<file path="src/rtl/bit_serializer_pkg.sv">
// Shared definitions for the bit serializer and the detector test harness.
package bit_serializer_pkg;

  // Serializer control states; the encoding is fixed so harness probes stay valid.
  typedef enum logic {
    SER_IDLE  = 1'b0,
    SER_SHIFT = 1'b1
  } ser_state_e;

  // Default word width, also used by the detector test harness.
  localparam int unsigned SER_DEFAULT_WIDTH = 8;

endpackage

</file>
<file path="src/rtl/bit_serializer.sv">
// Parallel-to-serial converter feeding a single-bit pattern detector.
// One-deep holding register lets consecutive words stream without gaps.
// The serial output is forced to 0 whenever no data bit is being sent.
module bit_serializer
  import bit_serializer_pkg::*;
#(
  parameter int unsigned WIDTH     = SER_DEFAULT_WIDTH,
  parameter bit          MSB_FIRST = 1'b1
) (
  input  logic             clk,
  input  logic             rst_n,
  input  logic [WIDTH-1:0] din,
  input  logic             din_valid,
  output logic             din_ready,
  output logic             sout,
  output logic             sout_valid,
  output logic             busy
);

  localparam int unsigned   CW       = $clog2(WIDTH);
  localparam logic [CW-1:0] CNT_LAST = CW'(WIDTH - 1);

  ser_state_e       state;
  ser_state_e       state_next;
  logic             load;
  logic             accept;
  logic [WIDTH-1:0] hold_q;
  logic             hold_full;
  logic [WIDTH-1:0] shreg;
  logic [CW-1:0]    cnt;

  assign din_ready = rst_n & ~hold_full;
  assign accept    = din_valid & din_ready;

  // State register.
  always_ff @(posedge clk) begin
    if (!rst_n) begin
      state <= SER_IDLE;
    end else begin
      state <= state_next;
    end
  end

  // Next state and load decision; a load moves the held word into the shifter.
  always_comb begin
    state_next = state;
    load       = 1'b0;
    case (state)
      SER_IDLE: begin
        if (hold_full) begin
          load       = 1'b1;
          state_next = SER_SHIFT;
        end
      end
      SER_SHIFT: begin
        if (cnt == '0) begin
          if (hold_full) begin
            load = 1'b1;
          end else begin
            state_next = SER_IDLE;
          end
        end
      end
      default: begin
        state_next = SER_IDLE;
      end
    endcase
  end

  // Holding buffer: filled by a handshake, emptied by a load. Both cannot
  // happen on the same edge because din_ready is low while the buffer is full.
  always_ff @(posedge clk) begin
    if (!rst_n) begin
      hold_q    <= '0;
      hold_full <= 1'b0;
    end else if (accept) begin
      hold_q    <= din;
      hold_full <= 1'b1;
    end else if (load) begin
      hold_full <= 1'b0;
    end
  end

  // Shift register and remaining-bit counter; zeros enter at the far end.
  always_ff @(posedge clk) begin
    if (!rst_n) begin
      shreg <= '0;
      cnt   <= '0;
    end else if (load) begin
      shreg <= hold_q;
      cnt   <= CNT_LAST;
    end else if (state == SER_SHIFT) begin
      shreg <= MSB_FIRST ? {shreg[WIDTH-2:0], 1'b0} : {1'b0, shreg[WIDTH-1:1]};
      cnt   <= cnt - 1'b1;
    end
  end

  assign sout_valid = (state == SER_SHIFT);
  assign sout       = sout_valid & (MSB_FIRST ? shreg[WIDTH-1] : shreg[0]);
  assign busy       = (state == SER_SHIFT) | hold_full;

endmodule

</file>
<file path="config.mk">
export PLATFORM = ihp-sg13g2
export DESIGN_NAME = bit_serializer
export DESIGN_NICKNAME = d
export VERILOG_FILES = /design/src/rtl/bit_serializer_pkg.sv /design/src/rtl/bit_serializer.sv
export SDC_FILE = /design/constraint.sdc
export NUM_CORES = 1
export LEC_CHECK = 0
export BUFFER_PORTS_ARGS = -buffer_cell sg13g2_buf_2
export CAP_MARGIN = 20
export CORE_UTILIZATION = 40
export CTS_CLUSTER_SIZE = 8
export DETAILED_ROUTE_END_ITERATION = 10
export MAX_ROUTING_LAYER = Metal4
export SKIP_LAST_GASP = 1
export SLEW_MARGIN = 20
export SYNTH_ARGS = -nofsm -noshare
export SYNTH_HDL_FRONTEND = slang
export SYNTH_SLANG_ARGS = --single-unit
</file>
<file path="constraint.sdc">
create_clock -name clk -period 1.22 [get_ports clk]
set_clock_uncertainty 0.05 [all_clocks]
set_input_delay 0.244 -clock clk [delete_from_list [all_inputs] [get_ports clk]]
set_output_delay 0.244 -clock clk [all_outputs]
set_load 0.05 [all_outputs]
</file>
==> results of run 1 <==
state kept, by name, indices dropped and copies added (netlist names):
signal / flops
cnt: 3
shreg: 8
sout_valid: 1
hold_full: 1
hold_q: 8
synth_stat cells, types with 2 or more instances:
library cell / number
a21oi_1: 13
buf_4: 2
o21ai_1: 8
and2_1: 2
dfrbpq_1: 21
nor2_1: 3
nand2_1: 12
nor3_1: 3
and3_1: 2
buf_2: 3
inv_1: 19
a221oi_1: 7
mux2_1: 7
buf_1: 2
nand2b_1: 8
logic make-up (layout without fill, tap and decap cells):
family          after synthesis  count (layout)  synth area share, %
compound gates               30              30                16.24
buf+inv                      27              49                10.06
flops                        21              21                52.31
mux                           7               7                6.458
other cells                   1              21               0.3690
simple gates                 33              33                14.58
worst max-delay path by stage:
| stage | startpoint | endpoint | depth (start not counted) |
|---|---|---|---|
| 3_5_place_dp | cnt[0]$_SDFFE_PN0P_ | shreg[7]$_SDFFE_PN0P_ | 3 |
| 3_3_place_gp | sout_valid$_SDFF_PN0_ | shreg[5]$_SDFFE_PN0P_ | 4 |
| 6_report | sout_valid$_SDFF_PN0_ | busy | 3 |
| 4_1_cts | sout_valid$_SDFF_PN0_ | busy | 3 |
| 2_1_floorplan | rst_n | din_ready | 4 |
| 5_1_grt | sout_valid$_SDFF_PN0_ | busy | 3 |
power by group through the flow:
stage,clock (W),combinational (W),sequential [W]
2_1_floorplan,0,0.000125,0.00102
3_3_place_gp,0,0.000147,0.00102
3_5_place_dp,0,0.000149,0.00102
4_1_cts,0.000335,0.000151,0.00101
5_1_grt,0.000361,0.000169,0.00102
6_report,0.000317,0.000151,0.00101
through the flow:
stage                     util, %  cells  total power, W  area [um2]  setup slack, ns
after floorplan                 -    139        0.001144        2112          0.02778
after global placement      46.55    153        0.001170        2205           0.2591
after detailed placement    46.55    153        0.001174        2205           0.2493
after CTS                   48.43    161        0.001499        2293           0.1039
after global routing        48.43    161        0.001547        2293          0.03915
final                       48.43    161        0.001481        2293           0.1279
final cells by class:
class                   count  area, um2  share of cell area, %
flip-flops and latches     21       1029                  44.86
multi-input cells          70      733.0                  31.96
repair buffers             22      186.9                  8.149
tie cells                  21      152.4                  6.646
inverters                  19      103.4                  4.510
clock buffers               5      72.58                  3.165
clock inverters             3      16.33                 0.7120
cells in the final DEF (no fill, tap or decap), drive strengths merged, types with 2 or more instances in the layout:
cell,count
and2,2
tiehi,21
nand2,12
mux2,7
nand2b,8
and3,2
buf,27
dfrbpq,21
a221oi,7
a21oi,14
nor2,3
inv,22
nor3,3
o21ai,8
worst register-to-register path, stage by stage (launching register included):
cell	delay (ns)
dfrbpq_1	0.20
or3_1	0.23
and2_1	0.18
a221oi_1	0.18
per-layer routing:
layer	wire length (um)	up-vias
Metal1	-	472
Metal2	1672	374
Metal3	1277	14
Metal4	50	0
Metal5	0	-
==> reports/metrics.cfg, run 1 <==
[route]
wl_per_cell_um=18.63
wl_mm=3.000
drcViolationCount=0
ant_nets=0
drtPass1Iterations=4
vias=860
avgViaCountPerCell=5.342
drt_iter0_drc=46

[sta]
setup_tns_ns=0
setup_violations=0
drv_fanout=0
rsz0062_at_grt=no
fmax_ghz=0.9157
period_share_pct=89.52
period_minus_slack_ns=1.092
hold_violations=0
holdWs_ns=0.1717
worst_pin_slew_ns=0.1667
slew-limit-headroom_pct=93.35
slew_viol_final=0

[floorplanning]
tap_cells=0
coreArea_um2=4736
fp-row-count=18
initial_utilization_pct=41.53
ios=15
die-height_um=105.1
die-area_um2=11050
die_w_um=105.1

[setup_path]
cp-end-kind=output port
slowest_delay_ns=0.25
critical_path_buf_inv_count=2
cp.arrival_ns=0.80
ff2ff_path_depth=3
worst-path-max-fanout=8
crit_slowest_cell=dfrbpq_1
reg2reg_from=cnt[0]$_SDFFE_PN0P_
crit_chain=nor2_1 -> inv_1 -> buf_2
r2r_end=shreg[2]$_SDFFE_PN0P_
rrSetupSlack_ns=0.23
criticalPathCategory=flip-flop to output port
cp.required_ns=0.93
crit_family=flip-flops
crit_path_start_kind=flip-flop

[cts]
htree_levels=2
cts_max_path_buffers=2
insertion_delay_ns=0.19
cts_num_sinks=21
cts_setup_buffers=0
postCtsHoldBufs=0
root_buffer=buf_4
cts_buffers=5
ctsResizeCount=0
cts_tree=built
clk_pin_slew_ns=0.04

[min_path]
min_path_type=input port to flip-flop
min_from=din[4]
holdPathStages=3
hold_end=hold_q[4]$_SDFFE_PN0P_

[pwr]
p_leak_nw=157.7
power.switching_w=0.0002685
switching_share_pct=18.13
p_comb_share_pct=10.2
p_int_w=0.001212
ir_drop_mv=5.149
power.density_nw_per_um2=645.7
pwr-share-seq_pct=68.4
p_clk_share_pct=21.4

[grt]
grt.metal4_usage_pct=0.08937
grtUsagemetal2_pct=11.04
track_usage_pct=5.960
grt_pass1_wl_mm=5.155
grt_max_degree=9
use_metal3_pct=6.551
grt_overflow=0
busiest_layer=Metal2
grt_pass1_vias=927
antenna_found_initial=0

[synth]
seq_area_frac_synth_pct=52.31
syn_avg_cell_area_um2=16.53
synth.cell_area_um2=1967
synth_seq_cells=21
synthCells=119
synthFlopType=dfrbpq_1
synth.distinct_cells=22
synth_top_cells_by_area=dfrbpq_1 (52%), mux2_1 (6.5%), a21oi_1 (6.0%), inv_1 (5.3%), a221oi_1 (5.2%)
synth_top_area_share_pct=52.31
yosys_warnings=1
yosys.area.top_type=dfrbpq_1

[placed_design]
port_buffers=14
hpwl_mm=2.274
gp_congestion=0.5791

[flow_run]
cap_violations=0

[status]
outcome=finished, final reports clean

[layout]
nNetsFinal=171
n_antenna_cell=0
fillers=301
syn_to_final_growth_pct=16.61
drive_gt1_share_pct=13.66

No activity file was read; power rests on OpenSTA's default activity.
==> inputs of run 2 (changes only) <==
--- a/config.mk
+++ b/config.mk
@@ -11,6 +11,7 @@
 export CTS_CLUSTER_SIZE = 8
 export DETAILED_ROUTE_END_ITERATION = 10
 export MAX_ROUTING_LAYER = Metal4
+export PLACE_DENSITY = 0.62
 export SKIP_LAST_GASP = 1
 export SLEW_MARGIN = 20
 export SYNTH_ARGS = -nofsm -noshare
==> reports/metrics.cfg, run 2 (synthesis gave the netlist of run 1 again) <==
[status]
outcome=finished, final reports clean

[setup_path]
reg2reg_from=cnt[0]$_SDFFE_PN0P_
worst-path-max-fanout=8  ; unchanged
ff2ff_path_depth=3  ; unchanged
cp.required_ns=0.93  ; about the same
criticalPathCategory=flip-flop to output port
r2r_end=shreg[1]$_SDFFE_PN0P_
cp-end-kind=output port
cp.arrival_ns=0.85  ; +0.05 ns
crit_path_start_kind=flip-flop
rrSetupSlack_ns=0.22  ; about the same

[grt]
grt_overflow=0  ; unchanged
track_usage_pct=6.308  ; +0.35 points
grt_max_degree=9  ; unchanged
antenna_found_initial=0  ; unchanged
grt_pass1_vias=962  ; +3.8%
grt_pass1_wl_mm=5.436  ; +5.5%

[sta]
rsz0062_at_grt=no
period_minus_slack_ns=1.140  ; +0.04811 ns
slew-limit-headroom_pct=93.54  ; +0.19 points
fmax_ghz=0.8770  ; -4.2%
worst_pin_slew_ns=0.1621  ; -0.004654 ns
hold_violations=0  ; unchanged
setup_tns_ns=0  ; unchanged
period_share_pct=93.46  ; +3.9 points
slew_viol_final=0  ; unchanged
drv_fanout=0  ; unchanged
setup_violations=0  ; unchanged

[layout]
nNetsFinal=171  ; unchanged
fillers=302  ; +0.33%
syn_to_final_growth_pct=16.61  ; unchanged
largestRegisters=hold_q x8, shreg x8, cnt x3
layout_commonest_cell=inv_1
layout_common_cells=inv_1 (22), dfrbpq_1 (21), tiehi (21), buf_2 (15), a21oi_1 (13)
fin_util_pct=48.43  ; unchanged
drive_gt1_share_pct=13.66  ; unchanged
n_antenna_cell=0  ; unchanged

[floorplanning]
die-height_um=105.1  ; unchanged
tap_cells=0  ; unchanged
coreArea_um2=4736  ; unchanged
initial_utilization_pct=41.53  ; unchanged
die-area_um2=11050  ; unchanged
fp-row-count=18  ; unchanged
ios=15  ; unchanged
die_w_um=105.1  ; unchanged

[route]
wl_metal3_mm=1.328  ; +4.0%
drt_iter0_drc=21  ; -54%
ant_nets=0  ; unchanged
wl_per_cell_um=18.89  ; +1.4%
dr_wl_metal4_um=25  ; -50%
top_layer=Metal4
wl_mm=3.042  ; +1.4%
drt-metal2-wl_mm=1.688  ; +0.96%
avgViaCountPerCell=5.211  ; -2.4%
drcViolationCount=0  ; unchanged
drtPass1Iterations=3  ; -1
vias=839  ; -2.4%

[cts]
htree_levels=2  ; unchanged
clk_pin_slew_ns=0.04  ; about the same
cts_tree=built
postCtsHoldBufs=0  ; unchanged
root_buffer=buf_4
cts_setup_buffers=0  ; unchanged
cts_num_sinks=21  ; unchanged
insertion_delay_ns=0.19  ; about the same
cts_max_path_buffers=2  ; unchanged
cts_buffers=5  ; unchanged

[min_path]
min_path_type=input port to flip-flop
holdPathStages=3  ; unchanged
min_from=din[6]
hold_end=hold_q[6]$_SDFFE_PN0P_

[pwr]
pwr-share-seq_pct=68.4  ; about the same
ir_drop_mv=8.474  ; +65%
power.density_nw_per_um2=646.0  ; about the same
power.switching_w=0.0002690  ; +0.17%
p_clk_share_pct=21.3  ; about the same
switching_share_pct=18.16  ; +0.024 points
p_int_w=0.001212  ; about the same
p_leak_nw=157.3  ; -0.25%
p_comb_share_pct=10.3  ; about the same

[placed_design]
port_buffers=14  ; unchanged
hpwl_mm=2.422  ; +6.5%
gp_congestion=0.5611  ; -3.1%

[flow_run]
cap_violations=0  ; unchanged

run 2: how the worst max path moves through the flow:
stage,start,end,cells past startpoint
floorplan,rst_n,din_ready,4
global placement,din_valid,hold_q[6]$_SDFFE_PN0P_,5
detailed placement,cnt[0]$_SDFFE_PN0P_,shreg[2]$_SDFFE_PN0P_,3
CTS,sout_valid$_SDFF_PN0_,sout,3
global route,sout_valid$_SDFF_PN0_,sout,3
finish,sout_valid$_SDFF_PN0_,sout,3
run 2: power by group through the flow:
stage                     sequential [W]  clock [W]  combinational [W]
after floorplan                  0.00102          0           0.000125
after global placement           0.00102          0           0.000148
after detailed placement         0.00102          0           0.000151
after CTS                        0.00101   0.000324           0.000152
after global routing             0.00102   0.000361           0.000172
final                            0.00101   0.000316           0.000152
run 2: worst max-delay path, stage by stage (launching register included):
cell and delay, ns:
dfrbpq_1 0.25, buf_2 0.16, and2_1 0.10, buf_2 0.14
run 2: cell type report:
cell class | count | area, um2 | area share, %
clock inverters | 3 | 16.33 | 0.7120
clock buffers | 5 | 72.58 | 3.165
inverters | 19 | 103.4 | 4.510
multi-input cells | 70 | 733.0 | 31.96
tie cells | 21 | 152.4 | 6.646
repair buffers | 22 | 186.9 | 8.149
flip-flops and latches | 21 | 1029 | 44.86
run 2: per-stage QoR:
stage	instance area [um2]	setup WS [ns]	instances	power (W)	hold WS, ns
floorplan	2112	0.02778	139	0.001144	0.2266
global placement	2203	0.2657	153	0.001170	0.2424
detailed placement	2203	0.2215	153	0.001176	0.2423
CTS	2292	0.01497	161	0.001489	0.1653
global route	2293	0.01702	161	0.001550	0.1604
finish	2293	0.07978	161	0.001481	0.1713
run 2: repair_timing:
item                                    CTS  global route
endpoints found under the hold margin     0             0
resized for setup                         0             1
endpoints found under the setup margin    0             1
run 2: layer usage:
| metal | GRT usage, % | vias to the layer above |
|---|---|---|
| Metal5 | - | - |
| Metal4 | 0 | 0 |
| Metal3 | 7.117 | 6 |
| Metal2 | 11.53 | 360 |
| Metal1 | - | 473 |
==> inputs of run 3 (changes only) <==
--- a/config.mk
+++ b/config.mk
@@ -5,13 +5,13 @@
 export SDC_FILE = /design/constraint.sdc
 export NUM_CORES = 1
 export LEC_CHECK = 0
-export BUFFER_PORTS_ARGS = -buffer_cell sg13g2_buf_2
 export CAP_MARGIN = 20
 export CORE_UTILIZATION = 40
 export CTS_CLUSTER_SIZE = 8
 export DETAILED_ROUTE_END_ITERATION = 10
+export DONT_BUFFER_PORTS = 1
 export MAX_ROUTING_LAYER = Metal4
-export PLACE_DENSITY = 0.62
+export PLACE_DENSITY = 0.58
 export SKIP_LAST_GASP = 1
 export SLEW_MARGIN = 20
 export SYNTH_ARGS = -nofsm -noshare
==> reports/metrics.cfg, run 3 (synthesis gave the netlist of run 1 again) <==
[route]
wl_mm=3.008  ; -1.1%
drt_iter0_drc=50  ; +140%
drt-metal2-wl_mm=1.598  ; -5.3%
wl_metal3_mm=1.332  ; +0.30%
drcViolationCount=0  ; unchanged
wl_per_cell_um=20.32  ; +7.6%
vias=822  ; -2.0%
dr_wl_metal4_um=77  ; +210%
drtPass1Iterations=4  ; +1
ant_nets=0  ; unchanged
top_layer=Metal4
avgViaCountPerCell=5.554  ; +6.6%

[setup_path]
crit_chain=buf_2 -> buf_1
ff2ff_path_depth=3  ; unchanged
cp.arrival_ns=0.85  ; about the same
criticalPathCategory=flip-flop to output port
critical_path_buf_inv_count=2  ; unchanged
cp-end-kind=output port
r2r_end=shreg[1]$_SDFFE_PN0P_
crit_family=buffers and inverters
rrSetupSlack_ns=0.22  ; about the same
slowest_delay_ns=0.27  ; +0.02 ns
worst-path-max-fanout=8  ; unchanged
crit_slowest_cell=dfrbpq_1
cp.required_ns=0.93  ; about the same
crit_path_start_kind=flip-flop
reg2reg_from=cnt[0]$_SDFFE_PN0P_

[cts]
htree_levels=2  ; unchanged
cts_tree=built
cts_buffers=5  ; unchanged
cts_setup_buffers=0  ; unchanged
root_buffer=buf_4
clk_pin_slew_ns=0.04  ; about the same
insertion_delay_ns=0.19  ; about the same
cts_num_sinks=21  ; unchanged
cts_max_path_buffers=2  ; unchanged

[placed_design]
dp_slack_ns=0.2436  ; +0.02214 ns
port_buffers=0  ; -14
gp_congestion=0.5736  ; +2.2%
hpwl_mm=2.237  ; -7.7%

[pwr]
p_clk_share_pct=21.7  ; +0.4 points
switching_share_pct=18.16  ; about the same
power.switching_w=0.0002678  ; -0.43%
p_leak_nw=164.7  ; +4.7%
ir_drop_mv=9.487  ; +12%
p_int_w=0.001207  ; -0.43%
power.density_nw_per_um2=672.5  ; +4.1%
p_comb_share_pct=9.5  ; -0.8 points
pwr-share-seq_pct=68.7  ; +0.3 points

[flow_run]
cap_violations=0  ; unchanged

[layout]
layout_commonest_cell=inv_1
syn_to_final_growth_pct=11.53
nNetsFinal=158  ; -7.6%
layout_common_cells=inv_1 (22), dfrbpq_1 (21), tiehi (21), a21oi_1 (13), nand2_1 (12)
n_antenna_cell=0  ; unchanged
largestRegisters=hold_q x8, shreg x8, cnt x3
drive_gt1_share_pct=7.432  ; -6.2 points

[grt]
track_usage_pct=5.800  ; -0.51 points
grt_max_degree=10  ; +1
grt_pass1_vias=821  ; -15%
antenna_found_initial=0  ; unchanged
grt_overflow=0  ; unchanged
grt_pass1_wl_mm=4.780  ; -12%

[sta]
drv_fanout=0  ; unchanged
worst_pin_slew_ns=0.2197  ; +0.05768 ns
period_share_pct=94.00  ; +0.54 points
slew_viol_final=0  ; unchanged
setup_ws_ns=0.07318  ; -0.006607 ns
fmax_ghz=0.8720  ; -0.58%
hold_violations=0  ; unchanged
rsz0062_at_grt=no
period_minus_slack_ns=1.147  ; +0.006607 ns
slew-limit-headroom_pct=91.24  ; -2.3 points
setup_violations=0  ; unchanged
setup_tns_ns=0  ; unchanged

[floorplanning]
die_w_um=105.1  ; unchanged
tap_cells=0  ; unchanged
initial_utilization_pct=41.53  ; unchanged
die-area_um2=11050  ; unchanged
ios=15  ; unchanged
fp-row-count=18  ; unchanged
coreArea_um2=4736  ; unchanged
die-height_um=105.1  ; unchanged

[min_path]
hold_end=cnt[0]$_SDFFE_PN0P_
holdPathStages=2  ; -1
min_from=rst_n
min_path_type=input port to flip-flop

[status]
outcome=finished, final reports clean

-- run 3: cell types whose count changed in the layout (fill, tap and decap cells not counted), sizes merged --
cell  before  now
buf       27   14
-- run 3: final cells by class --
cell class                      instances  area (um2)
Clock inverter                          3       16.33
Clock buffer                            5       72.58
Timing Repair Buffer                    9       85.28
Inverter                               19       103.4
Tie cell                               21       152.4
Fill cell                             290        2542
Multi-Input combinational cell         70       734.8
Sequential cell                        21        1029
-- run 3: routing by layer --
layer | vias to the layer above | GRT usage [%]
Metal5 | - | -
Metal4 | 0 | 0
Metal3 | 17 | 6.452
Metal2 | 358 | 10.72
Metal1 | 447 | -
-- run 3: how the worst max path moves through the flow --
| stage | depth (start not counted) | to | start |
|---|---|---|---|
| 2_1_floorplan | 4 | din_ready | rst_n |
| 3_3_place_gp | 3 | shreg[5]$_SDFFE_PN0P_ | cnt[0]$_SDFFE_PN0P_ |
| 3_5_place_dp | 3 | shreg[1]$_SDFFE_PN0P_ | cnt[0]$_SDFFE_PN0P_ |
| 4_1_cts | 2 | sout | sout_valid$_SDFF_PN0_ |
| 5_1_grt | 2 | sout_valid | sout_valid$_SDFF_PN0_ |
| 6_report | 2 | sout_valid | sout_valid$_SDFF_PN0_ |
-- run 3: stage by stage --
| stage | std cells | utilization, % | instance area (um2) | hold WS, ns | power (W) |
|---|---|---|---|---|---|
| after global placement | 140 | 44.41 | 2103 | 0.2391 | 0.001163 |
| after floorplan | 139 | - | 2112 | 0.2266 | 0.001144 |
| after CTS | 148 | 46.28 | 2192 | 0.07997 | 0.001482 |
| after detailed placement | 140 | 44.41 | 2103 | 0.2401 | 0.001165 |
| final | 148 | 46.32 | 2194 | 0.07918 | 0.001475 |
| after global routing | 148 | 46.32 | 2194 | 0.07376 | 0.001537 |
-- run 3: power by group through the flow --
stage	registers, W	logic (W)	clock network (W)
floorplan	0.00102	0.000125	0
global placement	0.00102	0.000139	0
detailed placement	0.00103	0.000139	0
CTS	0.00101	0.000140	0.000328
global route	0.00102	0.000157	0.000363
finish	0.00101	0.000141	0.000320
-- run 3: timing repair --
item	in CTS	in global routing
hold endpoints to repair	0	0
endpoints found under the setup margin	0	1
gates resized for setup	0	1
hold buffers	0	0
-- run 3: worst reg2reg max path: cells and delay by family, from the launching register on --
family             cells  stage delay, ns
AOI/OAI and AO/OA      1            0.18
DFF                    1            0.21
and+or+nand+nor        2            0.42
